File: src/rtl/cbuf_stream_reader.sv
// Circular-buffer read adapter: prefetches through a 3-entry queue and frames a valid/ready
// stream into PKT_LEN-beat packets. Optional counters: define CBUF_RD_STATS_EN.
module cbuf_stream_reader #(
    parameter int DATA_W  = 8,
    parameter int ADDR_W  = 3,
    parameter int PKT_LEN = 4
) (
    input  logic              clk,
    input  logic              rst,
    input  logic              buf_empty,
    input  logic [ADDR_W:0]   buf_count,
    output logic              buf_read_en,
    input  logic [DATA_W-1:0] buf_data_out,
    input  logic              flush,
    output logic [DATA_W-1:0] m_data,
    output logic              m_valid,
    input  logic              m_ready,
    output logic              m_last,
`ifdef CBUF_RD_STATS_EN
    output logic [15:0]       beat_total,
    output logic [15:0]       pkt_total,
    output logic [15:0]       stall_cycles,
`endif
    output logic              busy
);

    localparam logic       ST_RUN   = 1'b0;
    localparam logic       ST_FLUSH = 1'b1;
    localparam logic [7:0] LAST_CNT = 8'(PKT_LEN - 1);

    logic [DATA_W-1:0] mem_q [0:2];
    logic [1:0]        wr_ptr_q, wr_ptr_d;
    logic [1:0]        rd_ptr_q, rd_ptr_d;
    logic [1:0]        occ_q, occ_d;
    logic              inflight_q;
    logic              state_q, state_d;
    logic [7:0]        cnt_q, cnt_d;
    logic              in_run;
    logic              push;
    logic              hs;
    logic              buf_count_unused;

    function automatic logic [1:0] ptr_inc(input logic [1:0] p);
        return (p == 2'd2) ? 2'd0 : p + 2'd1;
    endfunction

    function automatic logic [15:0] sat_inc(input logic [15:0] v);
        return (v == 16'hFFFF) ? v : v + 16'd1;
    endfunction

    // Occupancy is advisory only; read gating relies on buf_empty.
    assign buf_count_unused = ^buf_count;

    assign in_run  = (state_q == ST_RUN);
    assign m_valid = (occ_q != 2'd0) && in_run;
    assign hs      = m_valid && m_ready;
    assign m_last  = m_valid && (cnt_q == LAST_CNT);
    assign m_data  = m_valid ? mem_q[rd_ptr_q] : '0;
    assign busy    = (occ_q != 2'd0) || inflight_q || !in_run;
    assign push    = inflight_q && in_run && !flush;

    // Same-cycle pops are not credited, keeping the queue overflow-free.
    assign buf_read_en = !rst && in_run && !flush && !buf_empty &&
                         (({1'b0, occ_q} + {2'b00, inflight_q}) < 3'd3);

    always_comb begin
        state_d  = state_q;
        occ_d    = occ_q;
        wr_ptr_d = wr_ptr_q;
        rd_ptr_d = rd_ptr_q;
        cnt_d    = cnt_q;
        if (in_run && flush) begin
            state_d  = ST_FLUSH;
            occ_d    = 2'd0;
            wr_ptr_d = 2'd0;
            rd_ptr_d = 2'd0;
            cnt_d    = 8'd0;
        end else if (!in_run) begin
            if (!inflight_q) begin
                state_d = ST_RUN;
            end
        end else begin
            if (push) begin
                wr_ptr_d = ptr_inc(wr_ptr_q);
            end
            if (hs) begin
                rd_ptr_d = ptr_inc(rd_ptr_q);
                cnt_d    = m_last ? 8'd0 : cnt_q + 8'd1;
            end
            occ_d = occ_q + {1'b0, push} - {1'b0, hs};
        end
    end

    always_ff @(posedge clk or posedge rst) begin
        if (rst) begin
            state_q    <= ST_RUN;
            occ_q      <= 2'd0;
            wr_ptr_q   <= 2'd0;
            rd_ptr_q   <= 2'd0;
            cnt_q      <= 8'd0;
            inflight_q <= 1'b0;
        end else begin
            state_q    <= state_d;
            occ_q      <= occ_d;
            wr_ptr_q   <= wr_ptr_d;
            rd_ptr_q   <= rd_ptr_d;
            cnt_q      <= cnt_d;
            inflight_q <= buf_read_en;
        end
    end

    always_ff @(posedge clk) begin
        if (push) begin
            mem_q[wr_ptr_q] <= buf_data_out;
        end
    end

`ifdef CBUF_RD_STATS_EN
    logic [15:0] beat_total_q, pkt_total_q, stall_cycles_q;

    // Statistics survive flush; only reset clears them.
    always_ff @(posedge clk or posedge rst) begin
        if (rst) begin
            beat_total_q   <= 16'd0;
            pkt_total_q    <= 16'd0;
            stall_cycles_q <= 16'd0;
        end else begin
            if (hs) begin
                beat_total_q <= sat_inc(beat_total_q);
            end
            if (hs && m_last) begin
                pkt_total_q <= sat_inc(pkt_total_q);
            end
            if (m_valid && !m_ready) begin
                stall_cycles_q <= sat_inc(stall_cycles_q);
            end
        end
    end

    assign beat_total   = beat_total_q;
    assign pkt_total    = pkt_total_q;
    assign stall_cycles = stall_cycles_q;
`endif

endmodule

File: config.mk
export PLATFORM = asap7
export DESIGN_NAME = cbuf_stream_reader
export DESIGN_NICKNAME = d
export VERILOG_FILES = /design/src/rtl/cbuf_stream_reader.sv
export SDC_FILE = /design/constraint.sdc
export NUM_CORES = 1
export LEC_CHECK = 0
export BUFFER_PORTS_ARGS = -buffer_cell BUFx2_ASAP7_75t_R
export CORE_ASPECT_RATIO = 1.5
export CORE_MARGIN = 0.75
export CORE_UTILIZATION = 45
export CORNER = WC
export DETAILED_ROUTE_END_ITERATION = 10
export HOLD_SLACK_MARGIN = 2.0
export PLACE_DENSITY = 0.66
export RECOVER_POWER = 100
export SYNTH_ARGS = -nofsm -noshare
export SYNTH_HDL_FRONTEND = slang
export SYNTH_SLANG_ARGS = --single-unit
File: constraint.sdc
# times in ps, capacitances in fF
create_clock -name clk -period 750 [get_ports clk]
set_input_delay 75 -clock clk [delete_from_list [all_inputs] [get_ports clk]]
set_output_delay 75 -clock clk [all_outputs]
set_load 10 [all_outputs]
## Word-level counts from Yosys, hierarchy flattened

Memory sizes are Yosys's and may differ from the RTL's.
Cells that the tools add are included.

| word-level totals | value |
|---|---|
| output and inout bits | 12 |
| memories kept | 1 |
| word-level logic and storage cells | 59 |
| bits in writable memories | 24 |
| input bits | 17 |
| bits in registers | 16 |

| operators by class | value |
|---|---|
| $lt $le $gt $ge | 1 |
| eq/ne operators | 4 |
| bitwise operators | 1 |
| mux-type cells | 20 |
| add/sub/neg operators | 6 |
| reduce and logical (&&, ||, !) cells | 20 |

Memory list:

| memory | words | bits a word | rd ports | clocked after memory_dff | wr ports | RTL line | RTL |
|---|---|---|---|---|---|---|---|
| mem_q | 3 | 8 | 1 | 0 | 1 | 31 | `logic [DATA_W-1:0] mem_q [0:2];` |

Operators with widths:

| operator | count |
|---|---|
| two-way mux 8 bit | 5 |
| two-way mux 2 bit | 10 |
| logical AND 1 bit | 10 |
| adder 8 x 1 -> 8 bit, second input constant | 1 |
| == test 8 x 2 -> 1 bit, second input constant | 1 |
| nonzero test 2 bit | 3 |
| two-way mux 1 bit | 5 |
| adder 2 x 1 -> 2 bit, second input constant | 2 |
| == test 2 bit, second input constant | 2 |
| AND reduction 2 bit | 2 |
| adder 2 x 1 -> 3 bit | 1 |
| logical NOT 1 bit | 3 |
| less-than comparator 3 x 2 -> 1 bit, second input constant | 1 |
| adder 2 x 1 -> 2 bit | 1 |
| logical OR 1 bit | 2 |
| inequality test 2 x 1 -> 1 bit, second input constant | 1 |
| subtractor 2 x 1 -> 2 bit | 1 |
| inverter 1 bit | 1 |

## Depth between registers and ports, before layout

Gate-level depths: netlist of run 1.

| logic depth | value |
|---|---|
| word-level depth | 7 |
| mapped depth | 7 |
| depth with buffers taken out | 4 |

## Worst setup path after synthesis of run 1

No wires, ideal clock.

| timing | value |
|---|---|
| path type | register -> output |
| start point | register occ_q[1] |
| end point | output m_last |
| required time | 675.0 ps |
| slack | 281.4 ps |
| arrival time | 393.6 ps |
| stages on the path, launching flop included | 5 |
| path buffers | 1 |
| cell sequence | DFFASRHQNx1 -> NAND2x1 -> AND2x2 -> BUFx2 -> AND4x1 |

| between the ends | value |
|---|---|
| cells in the longest elaborated chain, start to end | 3 |

Ends and longest elaborated chain:

| element | RTL line | RTL |
|---|---|---|
| from (decl) | 34 | `logic [1:0] occ_q, occ_d;` |
| from (signal assigned) | 97 | `occ_q <= 2'd0;` |
| from (signal assigned) | 104 | `occ_q <= occ_d;` |
| nonzero test 2 bit | 55 | `assign m_valid = (occ_q != 2'd0) && in_run;` |
| logical AND 1 bit | 55 |  |
| via m_valid | 16 | `output logic m_valid,` |
| logical AND 1 bit | 57 | `assign m_last = m_valid && (cnt_q == LAST_CNT);` |
| to (decl) | 18 | `output logic m_last,` |

The timed path passes the listed nets, and every way through them passes these cells.

## Final worst setup path of run 1

| timing | value |
|---|---|
| start point | register rd_ptr_q[1] |
| end point | output m_data[0] |

| between the ends | value |
|---|---|
| cells in the longest elaborated chain, start to end | 2 |

Ends and longest elaborated chain:

| element | RTL line | RTL |
|---|---|---|
| from (decl) | 33 | `logic [1:0] rd_ptr_q, rd_ptr_d;` |
| from (signal assigned) | 106 | `rd_ptr_q <= rd_ptr_d;` |
| memory (3 x 8 bit) | -- |  |
| two-way mux 8 bit | 58 | `assign m_data = m_valid ? mem_q[rd_ptr_q] : '0;` |
| to (decl) | 15 | `output logic [DATA_W-1:0] m_data,` |

Every way passes these cells.

==> impl_summary.log, run 1 <==
[metrics] run status: finished, final reports clean
[metrics] Relative slew margins: 0.2387
[metrics] Resize count post-CTS: 0
[metrics] combined global-route utilization of all metal layers: 0.06504
[metrics] average via count per standard cell: 5.859
[metrics] top library cells by usage in the layout, fill and taps aside: NAND2x1 (29), OA21x2 (29), BUFx2 (29), DFFHQNx1 (24), NOR2x1 (20)
[metrics] fmax: 1.803 GHz
[metrics] Filler Cell Count: 388
[metrics] Crit Path Max Fanout: 19
[metrics] clk buf depth: 2
[metrics] clock slew seen by the registers of the worst setup and hold paths: 56 ps
[metrics] clock tree from TritonCTS: built
[metrics] Antenna diodes: 0
[metrics] layout-stage area growth over the synthesis result: 11.31%
[metrics] M3 wire len: 237 um
[metrics] reg-to-reg startpoint: state_q$_DFF_PP0_
[metrics] height of the die: 11.55 um
[metrics] Hold Path Class: in -> reg
[metrics] worst IR drop on VDD: between 0.0007 and 0.0008 V
[metrics] proportion of total power due to net switching: 0.2914
[metrics] CTS Root Buffer Type: BUFx2
[metrics] average detailed-routed wire length per instance: 1.410 um
[metrics] Final Hold Viols: 0
[metrics] # DRC: 0
[metrics] hpwl dp: 321.3 um
[metrics] H-tree Lvls: 2
[metrics] Seq cells post-synth: 40
[metrics] Ports: 29
[metrics] reg2reg end: mem_q[1][7]$_DFFE_PP_
[metrics] DRC marker count from the first detailed-route iteration: 13
[metrics] number of stages on the worst hold path: 3
[metrics] sequential fraction of the synthesis area: 0.4314
[metrics] remaining global-route overflow: 0
[metrics] largest net degree at the start of global routing: 20
[metrics] synthesized instance count: 222
[metrics] mean area per synthesized cell: ~0.14 um^2
[metrics] M4 routed wirelength: 27 um
[metrics] Maximum Capacitance Violations: 0
[metrics] number of cells traversed by the worst register-to-register path: 4
[metrics] setup_tns: 0 ps
[metrics] Data required, critical path: between 600 and 700 ps
[metrics] final design utilization: 0.5221
[metrics] Post-layout nets: 271
[metrics] total number of yosys warnings: 1
[metrics] Clk Latency, worst-skew pair: 81 ps
[metrics] Critical Path Source Type: register
[metrics] internal power contribution: 0.07525 mW
[metrics] routability-driven placement congestion ratio: 0.5196
[metrics] die outline width: 8.197 um
[metrics] final number of max-transition violations: 0
[metrics] worst setup slack for register-to-register paths: 272 ps
[metrics] count of antenna-violating nets left after detailed routing: 0
[metrics] unique cell type count in the Yosys netlist: 26
[metrics] startpoint of the lowest-slack hold path: buf_empty
[metrics] final critical-path required period: 554.6 ps
[metrics] register area: 13.06 um^2
[metrics] power density over cell area: 3166 nW/um^2
[metrics] Detailed Routing Iterations Pass 1: 4
[metrics] proportion of power drawn by combinational gates: 0.216
[metrics] skew final: about 7.4 ps
[metrics] data arrival at the endpoint of the critical path: 480 ps
[metrics] floorplan row count: 36
[metrics] initial core utilization: 0.4691
[metrics] ratio of cells with drive above 1 in the final layout: 0.3294
[metrics] Clock Sinks: 40
[metrics] relative contribution of sequential cells to total power: 0.502
[metrics] slew of the pin with the lowest slew margin: about 240 ps
[metrics] M2 wire length: 181 um
[metrics] switching power: 0.03110 mW
[metrics] Syn Std Cell Area: 30.28 um^2
[metrics] quantity of I/O buffers inserted on ports: 24
[metrics] hold-fix buffers at CTS: 0
[metrics] first-pass GRT wire length: roughly 790 um
[metrics] Worst Setup Path Type: reg -> out
[metrics] endpoint of the worst hold path: inflight_q$_DFF_PP0_
[metrics] clock network fraction of design power: 0.282
[metrics] routed wire length: ~460 um
[metrics] Final setup violation count: 0
[metrics] leakage power figure: 365.6 nW
[metrics] area of the placeable core: 64.56 um^2
[metrics] area occupied by multi-input gates: 14.45 um^2
[metrics] Die Footprint: 94.64 um^2
[metrics] number of global-route vias before repair: around 1900
[metrics] unrepaired setup endpoints after global routing: no
[metrics] buffers inserted during post-CTS setup optimization: 0
[metrics] via count: 1916
[metrics] Final period util: 0.7395
[metrics] total CTS buffers: 5
[metrics] type of destination of the critical path: output pin
==> per-stage QoR <==
| step | cell area, um^2 | instances | hold WS, ps | worst slack, ps | total power, mW |
|---|---|---|---|---|---|
| after floorplan | 30.94 | 237 | 87.11 | 281.4 | 0.07559 |
| after global placement | 32.89 | 319 | 92.91 | 283.6 | 0.07805 |
| after detailed placement | 32.89 | 319 | 92.36 | 281.1 | 0.07820 |
| after CTS | 33.71 | 327 | 17.16 | 191.8 | 0.1074 |
| after global routing | 33.71 | 327 | 11.06 | 177.1 | 0.1107 |
| final | 33.71 | 327 | 19.29 | 195.4 | 0.1067 |
==> critical path, stage by stage (launching register included) <==
cell and delay, ps:
DFFASRHQNx1 192, OA211x2 112, OA21x2 39, BUFx2 54
==> logic make-up after synthesis <==
kind of cell,count (synthesis),share of synthesized area
AO/OA/AOI/OAI,58,0.1974
other,1,0.001444
XOR/XNOR,3,0.01589
flip-flops,40,0.4314
buffers and inverters,33,0.09003
AND/OR/NAND/NOR,87,0.2638
==> state kept, by name, summed over array words and instances, names as in the netlist <==
| name | count |
|---|---|
| wr_ptr_q | 2 |
| occ_q | 2 |
| rd_ptr_q | 2 |
| mem_q | 24 |
| state_q | 1 |
| cnt_q | 8 |
| inflight_q | 1 |
==> power by group through the flow <==
| stage | sequential, mW | clock (mW) | combinational, mW |
|---|---|---|---|
| 6_report | 0.0536 | 0.0301 | 0.0231 |
| 4_1_cts | 0.0536 | 0.0307 | 0.0231 |
| 3_3_place_gp | 0.0552 | 0 | 0.0229 |
| 5_1_grt | 0.0541 | 0.0323 | 0.0243 |
| 2_1_floorplan | 0.0540 | 0 | 0.0216 |
| 3_5_place_dp | 0.0552 | 0 | 0.0230 |
==> per-layer routing <==
metal / track usage / vias to the layer above / part of all wire
M5: 0.02349 / 0 / 0.033
M2: 0.1319 / 1044 / 0.39
M3: 0.1405 / 63 / 0.51
M7: 0 / - / 0
M1: - / 792 / -
M6: 0 / 0 / 0
M4: 0.02059 / 17 / 0.059
==> area by class of cell <==
cell class / count / area share
multi-input cells: 148 / 0.4286
flip-flops and latches: 40 / 0.3875
well taps: 72 / 0.06228
repair buffers: 24 / 0.05190
inverters: 19 / 0.02465
clock buffers: 7 / 0.02206
tie cells: 16 / 0.02076
clock inverters: 1 / 0.002163
==> worst max path at each step <==
stage,startpoint,to,slack [ps],cells after the start
6_report,rd_ptr_q[1]$_DFFE_PP0P_,m_data[0],195,3
5_1_grt,rd_ptr_q[1]$_DFFE_PP0P_,m_data[2],177,3
4_1_cts,rd_ptr_q[1]$_DFFE_PP0P_,m_data[5],192,3
3_5_place_dp,state_q$_DFF_PP0_,mem_q[1][7]$_DFFE_PP_,281,4
3_3_place_gp,state_q$_DFF_PP0_,mem_q[1][3]$_DFFE_PP_,284,4
2_1_floorplan,occ_q[1]$_DFFE_PP0P_,m_last,281,4
==> Yosys cell counts <==
| master | count | area, um^2 |
|---|---|---|
| AND2x2 | 9 | 0.7873 |
| AND3x1 | 7 | 0.6124 |
| AND4x1 | 5 | 0.5103 |
| AND5x1 | 2 | 0.2333 |
| AO21x1 | 14 | 1.225 |
| AO221x2 | 1 | 0.1604 |
| AOI21x1 | 2 | 0.2333 |
| BUFx12f | 3 | 0.7873 |
| BUFx2 | 6 | 0.4374 |
| BUFx3 | 1 | 0.08748 |
| BUFx6f | 4 | 0.5832 |
| DFFASRHQNx1 | 16 | 6.065 |
| DFFHQNx1 | 24 | 6.998 |
| INVx1 | 19 | 0.8311 |
| NAND2x1 | 29 | 2.537 |
| NAND2x2 | 1 | 0.1458 |
| NOR2x1 | 20 | 1.750 |
| NOR2x2 | 1 | 0.1458 |
| OA211x2 | 8 | 0.9331 |
| OA21x2 | 29 | 2.960 |
| OAI21x1 | 4 | 0.4666 |
| OR3x1 | 7 | 0.6124 |
| OR4x1 | 3 | 0.3062 |
| OR5x1 | 3 | 0.3499 |
| TIEHIx1 | 1 | 0.04374 |
| XOR2x2 | 3 | 0.4811 |
Power figures use the tool's default switching activity.
==> inputs of run 2 (changes only) <==
Settings changed: ABC_AREA set to 1, PLACE_DENSITY 0.66 to 0.69.
Clock period 750 ps to 510 ps, I/O delays scaled along.
==> run 2 against run 1 <==
Compared with the run above: clock-buffer cell count did not move; core utilization rose by 3.6 points; sequential power rose by 90%; non-clock buffer count rose by 18; routed wire length rose by 6.1%; combinational power rose to 6.1 times the previous value; sequential share of layout area fell by 2.5 points; clock skew rose by 1.8 ps; global-route usage rose by 0.34 points; worst setup slack got worse by 180 ps.
==> impl_summary.log, run 2 <==
[metrics] Filler Cell Count: about 380
[metrics] total number of yosys warnings: 1
[metrics] Critical Path Source Type: register
[metrics] synthesized instance count: 223
[metrics] most instantiated library cell after synthesis: NOR2x1
[metrics] Data required, critical path: 459 ps
[metrics] skew final: 9.192 ps
[metrics] worst IR drop on VDD: about 0.0022 V
[metrics] quantity of I/O buffers inserted on ports: 24
[metrics] data arrival at the endpoint of the critical path: around 440 ps
[metrics] Clk Latency, worst-skew pair: 82 ps
[metrics] Die Footprint: ~95 um^2
[metrics] # DRC: 0
[metrics] post-layout instance count excluding filler cells: between 300 and 400
[metrics] Hold Path Class: in -> reg
[metrics] area occupied by multi-input gates: 14.83 um^2
[metrics] first-pass GRT wire length: roughly 840 um
[metrics] dominant cells by area after synthesis: DFFHQNx1 (23%), DFFASRHQNx1 (20%), NOR2x1 (11%)
[metrics] commonest cells in the netlist: NOR2x1 (37), AO21x1 (31), INVx1 (25), DFFHQNx1 (24), NAND2x1 (17)
[metrics] height of the die: 11.55 um
[metrics] Final Hold Viols: 0
[metrics] slew of the pin with the lowest slew margin: 132.4 ps
[metrics] run status: finished, final reports clean
[metrics] layout-stage area growth over the synthesis result: 19.01%
[metrics] flip-flop count of the largest register, all copies and words added: 24
[metrics] unrepaired setup endpoints after global routing: no
[metrics] Detailed Routing Iterations Pass 1: 3
[metrics] register area: 13.06 um^2
[metrics] final number of max-transition violations: 0
[metrics] area of the placeable core: 64.56 um^2
[metrics] final critical-path required period: between 400 and 500 ps
[metrics] average detailed-routed wire length per instance: about 1.4 um
[metrics] Clock Sinks: 40
[metrics] routability-driven placement congestion ratio: about 0.52
[metrics] M3 wire len: 260 um
[metrics] Worst Setup Path Type: reg -> out
[metrics] cell count after placement: approximately 330
[metrics] power density over cell area: 8293 nW/um^2
[metrics] type of destination of the critical path: output pin
[metrics] mean area per synthesized cell: roughly 0.14 um^2
[metrics] internal power contribution: 0.1722 mW
[metrics] ratio of cells with drive above 1 in the final layout: 0.2626
[metrics] share of the synthesized area in the top cell type: 0.2310
[metrics] Crit Path Max Fanout: 5
[metrics] buffers inserted during post-CTS setup optimization: 0
[metrics] via count: around 2000
[metrics] prevailing post-synth register cell: DFFHQNx1
[metrics] Seq cells post-synth: 40
[metrics] clock slew seen by the registers of the worst setup and hold paths: 58 ps
[metrics] clock tree from TritonCTS: built
[metrics] Antenna diodes: 0
[metrics] placed cell areas: ~34 um^2
[metrics] relative contribution of sequential cells to total power: 0.340
[metrics] cell type contributing the most total cell area after synthesis: DFFHQNx1
[metrics] proportion of power drawn by combinational gates: 0.474
[metrics] Regs by FF count: mem_q (24), cnt_q (8)
[metrics] Relative slew margins: 0.5863
[metrics] floorplan row count: 36
[metrics] proportion of total power due to net switching: 0.4231
[metrics] combined global-route utilization of all metal layers: 0.06843
[metrics] Ports: 29
[metrics] Final period util: 0.9710
[metrics] number of global-route vias before repair: 1998
[metrics] register containing the most flip-flops in the final layout: mem_q
[metrics] clk buf depth: 2
[metrics] unique cell type count in the Yosys netlist: 28
[metrics] fmax: 2.019 GHz
[metrics] leakage power figure: 365.9 nW
[metrics] Syn Std Cell Area: roughly 30 um^2
[metrics] largest net degree at the start of global routing: 17
[metrics] Maximum Capacitance Violations: 0
[metrics] cell area after layout: between 30 and 40 um^2
[metrics] hpwl dp: 354.7 um
[metrics] CTS Root Buffer Type: BUFx2
[metrics] fraction of synthesis flops using an asynchronous set or reset pin: 0.4000
[metrics] Final setup violation count: 0
[metrics] clock network fraction of design power: 0.186
[metrics] M4 routed wirelength: between 30 and 40 um
[metrics] most frequent standard cell in the layout excluding fill and tap cells: BUFx2
[metrics] total CTS buffers: 5
[metrics] die outline width: 8.199 um
[metrics] remaining global-route overflow: 0
[metrics] M2 wire length: 184 um
[metrics] sequential fraction of the synthesis area: 0.4312
[metrics] initial core utilization: 0.4693
[metrics] average via count per standard cell: 5.697
[metrics] count of antenna-violating nets left after detailed routing: 0
[metrics] setup_tns: 0 ps
[metrics] switching power: 0.1265 mW
[metrics] Post-layout nets: between 200 and 300
[metrics] H-tree Lvls: 2
[metrics] top library cells by usage in the layout, fill and taps aside: BUFx2 (47), NOR2x1 (37), AO21x1 (31), INVx1 (25), DFFHQNx1 (24)
[metrics] routed wire length: 489 um
[metrics] DRC marker count from the first detailed-route iteration: 14
## run 2: cell count changes after synthesis, moves of 4 or more
cell      change
AOI211x1      +9
AND4x1        -4
INVx1         +6
NAND3x1       +5
OR3x1         -7
AOI21x1       +4
OA21x2       -24
AO21x1       +17
AND2x2        -6
NAND2x1      -12
NOR2x1       +17
## run 2: timing repair
item,CTS,global route
hold buffers,10,0
resized for setup,0,1
hold endpoints to repair,26,0
setup endpoints to repair,0,7
## run 2: cell families after synthesis
kind of cell | after synthesis | synth area share
AND/OR/NAND/NOR | 79 | 0.2507
other | 1 | 0.001444
flip-flops | 40 | 0.4312
buffers and inverters | 37 | 0.07603
AO/OA/AOI/OAI | 65 | 0.2353
XOR/XNOR | 1 | 0.005294
## run 2: layout make-up
| class | count | area share |
|---|---|---|
| inverters | 27 | 0.03397 |
| well taps | 72 | 0.05823 |
| flip-flops and latches | 40 | 0.3623 |
| repair buffers | 42 | 0.08492 |
| tie cells | 16 | 0.01941 |
| multi-input cells | 145 | 0.4112 |
| clock buffers | 7 | 0.02790 |
| clock inverters | 1 | 0.002022 |
## run 2: power by group through the flow
stage,registers [mW],logic [mW],clock network (mW)
after global routing,0.103,0.149,0.0585
after floorplan,0.101,0.125,0
after detailed placement,0.104,0.142,0
after CTS,0.102,0.143,0.0563
final,0.102,0.142,0.0556
after global placement,0.104,0.141,0
## run 2: worst max-delay path, cell delays in order, from the launching register on
cell,delay [ps]
DFFASRHQNx1,134
INVx1,53
OA21x2,40
INVx1,12
AND5x1,60
BUFx2,63
## run 2: worst paths after layout
kind                                 startpoint                      end  slack [ps]  depth (start not counted)
max                        occ_q[1]$_DFFE_PP0P_              buf_read_en          15                          5
min reg2reg                cnt_q[3]$_DFFE_PP0P_     cnt_q[3]$_DFFE_PP0P_          91                          1
max reg2reg                inflight_q$_DFF_PP0_    mem_q[0][4]$_DFFE_PP_          24                          6
min                                         rst     inflight_q$_DFF_PP0_          18                          3
min in group asynchronous                   rst     occ_q[0]$_DFFE_PP0P_          27                          3
max in group asynchronous                   rst  wr_ptr_q[0]$_DFFE_PP0P_         441                          3
## run 2: per-layer routing
layer | share of wire | global-route usage
M7 | 0 | 0
M3 | 0.53 | 0.1503
M4 | 0.065 | 0.01927
M2 | 0.38 | 0.1412
M5 | 0.022 | 0.02083
M6 | 0 | 0
## run 2: per-stage QoR
step | total power, mW | setup WS [ps] | hold slack (ps) | utilization
CTS | 0.3012 | 11.55 | 15.99 | 0.5610
detailed placement | 0.2460 | 82.51 | 90.77 | 0.5330
floorplan | 0.2260 | 26.89 | 63.72 | -
global route | 0.3102 | 1.112 | 12.74 | 0.5585
global placement | 0.2454 | 86.62 | 91.74 | 0.5330
finish | 0.2990 | 14.79 | 18.10 | 0.5585
==> inputs of run 3 (changes only) <==
Settings changed: ABC_AREA 1 to not set, CAP_MARGIN set to 20.
==> run 3 against run 2 <==
Compared with the run above: largest cell class unchanged; critical endpoint is now m_data[1]; sequential share of layout area rose by 0.70 points; first-iteration DRC count rose to 2.5 times the previous value; clock-buffer cell count fell by 1.
==> impl_summary.log, run 3 (synthesis gave the netlist of run 1 again) <==
[metrics] kind of cell adding the most delay to the critical path: flip-flops
[metrics] average via count per standard cell: roughly 6
[metrics] average detailed-routed wire length per instance: 1.360 um
[metrics] ratio of cells with drive above 1 in the final layout: 0.3745
[metrics] clock slew seen by the registers of the worst setup and hold paths: 66 ps
[metrics] floorplan row count: 36
[metrics] flip-flop count of the largest register, all copies and words added: 24
[metrics] height of the die: roughly 12 um
[metrics] Clk Latency, worst-skew pair: 82 ps
[metrics] largest net degree at the start of global routing: 18
[metrics] Final setup violation count: 0
[metrics] worst setup slack for register-to-register paths: 109 ps
[metrics] reg-to-reg startpoint: wr_ptr_q[1]$_DFFE_PP0P_
[metrics] slew of the pin with the lowest slew margin: 246.6 ps
[metrics] Hold Path Class: in -> async
[metrics] first-pass GRT wire length: a little under 800 um
[metrics] skew final: 9.361 ps
[metrics] via count: between 2000 and 2500
[metrics] initial core utilization: 0.4691
[metrics] number of global-route vias before repair: 1854
[metrics] Ports: 29
[metrics] Detailed Routing Iterations Pass 1: 2
[metrics] Buffers & Inverters on Critical Path: 2
[metrics] leakage power figure: 397.8 nW
[metrics] reg2reg end: mem_q[1][4]$_DFFE_PP_
[metrics] Filler Cell Count: 366
[metrics] Data required, critical path: roughly 460 ps
[metrics] type of destination of the critical path: output pin
[metrics] final critical-path required period: 478.8 ps
[metrics] # DRC: 0
[metrics] Critical Path Max Stage Delay: ~140 ps
[metrics] data arrival at the endpoint of the critical path: 428 ps
[metrics] die outline width: 8.197 um
[metrics] hold slack final: 12.37 ps
[metrics] routability-driven placement congestion ratio: 0.5289
[metrics] total CTS buffers: 5
[metrics] Post-layout nets: 291
[metrics] GRT M4 Usage: 0.02015
[metrics] Final Hold Viols: 0
[metrics] run status: finished, final reports clean
[metrics] H-tree Lvls: 2
[metrics] M3 usage in global routing: 0.1369
[metrics] count of antenna-violating nets left after detailed routing: 0
[metrics] Crit Path Max Fanout: 14
[metrics] Worst Setup Path Type: reg -> out
[metrics] Critical Path Source Type: register
[metrics] register containing the most flip-flops in the final layout: mem_q
[metrics] hpwl dp: about 330 um
[metrics] clk buf depth: 2
[metrics] overall power after layout: 0.1641 mW
[metrics] worst IR drop on VDD: 0.001376 V
[metrics] final number of max-transition violations: 0
[metrics] most frequent standard cell in the layout excluding fill and tap cells: BUFx2
[metrics] routed wire length: 472 um
[metrics] number of cells traversed by the worst register-to-register path: 4
[metrics] cell with the largest stage delay on the worst path: DFFASRHQNx1
[metrics] Regs by FF count: mem_q (24), cnt_q (8)
[metrics] global routing's busiest layer: M3
[metrics] Clock Sinks: 40
[metrics] cells traversed along the worst timing path: BUFx6f -> OA211x2 -> OA21x2 -> BUFx2
[metrics] Final period util: 0.9388
[metrics] M2 global-route usage: 0.1348
[metrics] area of the placeable core: approximately 65 um^2
[metrics] post-layout instance count excluding filler cells: 347
[metrics] power density over cell area: 4638 nW/um^2
[metrics] CTS Root Buffer Type: BUFx2
[metrics] unrepaired setup endpoints after global routing: no
[metrics] Maximum Capacitance Violations: 0
[metrics] quantity of I/O buffers inserted on ports: 24
[metrics] layout-stage area growth over the synthesis result: 16.80%
[metrics] Antenna diodes: 0
[metrics] Relative slew margins: 0.2295
[metrics] setup_tns: 0 ps
[metrics] Die Footprint: ~95 um^2
[metrics] fmax: 2.089 GHz
[metrics] clock tree from TritonCTS: built
[metrics] DRC marker count from the first detailed-route iteration: 35
[metrics] cell count after placement: 327
[metrics] remaining global-route overflow: 0
[metrics] top library cells by usage in the layout, fill and taps aside: BUFx2 (48), NAND2x1 (29), OA21x2 (29), DFFHQNx1 (24), NOR2x1 (21)
[metrics] combined global-route utilization of all metal layers: 0.06433
run 3: stage by stage:
step	setup slack, ps	utilization	area (um^2)
after CTS	3.793	0.5456	35.23
after floorplan	65.37	-	30.94
after global placement	110.0	0.5196	33.55
after global routing	14.58	0.5479	35.37
final	31.20	0.5479	35.37
after detailed placement	107.9	0.5196	33.55
run 3: worst max path at each step:
stage / cells past startpoint / startpoint / to / slack (ps)
floorplan: 4 / occ_q[1]$_DFFE_PP0P_ / m_last / 65
global placement: 4 / occ_q[1]$_DFFE_PP0P_ / m_last / 110
detailed placement: 4 / occ_q[1]$_DFFE_PP0P_ / m_last / 108
CTS: 4 / occ_q[1]$_DFFE_PP0P_ / m_last / 4
global route: 4 / occ_q[0]$_DFFE_PP0P_ / m_last / 15
finish: 4 / rd_ptr_q[1]$_DFFE_PP0P_ / m_data[1] / 31
run 3: repair_timing:
action,4_1_cts,5_1_grt
setup endpoints to repair,0,1
hold endpoints to repair,25,0
setup buffers,0,2
hold buffers,10,0
gates resized for setup,0,1
run 3: layout make-up:
type	instances	area, um^2	area share
clock buffer	6	0.8019	0.02267
multi-input combinational	148	14.45	0.4085
tie	16	0.6998	0.01979
tap	72	2.100	0.05936
timing repair buffer	44	3.281	0.09275
sequential	40	13.06	0.3693
inverter	19	0.8311	0.02350
clock inverter	2	0.1458	0.004122
run 3: worst reg2reg max path, stage delays in order, from the launching register on:
cell and delay, ps:
DFFASRHQNx1 115, INVx1 20, OR5x1 161, NAND2x1 47
OA21x2 39
run 3: routing by layer:
metal | routed length, um | vias up
M1 | - | 832
M2 | 181 | 1109
M3 | 250 | 70
M4 | 27 | 16
M5 | 12 | 0
M6 | 0 | 0
M7 | 0 | -
run 3: power by group:
part	leakage, nW	switching [mW]	internal, mW	total [mW]
logic	274	0.0158	0.0205	0.0366
registers	107	0.00613	0.0712	0.0774
clock network	16.7	0.0254	0.0246	0.0501
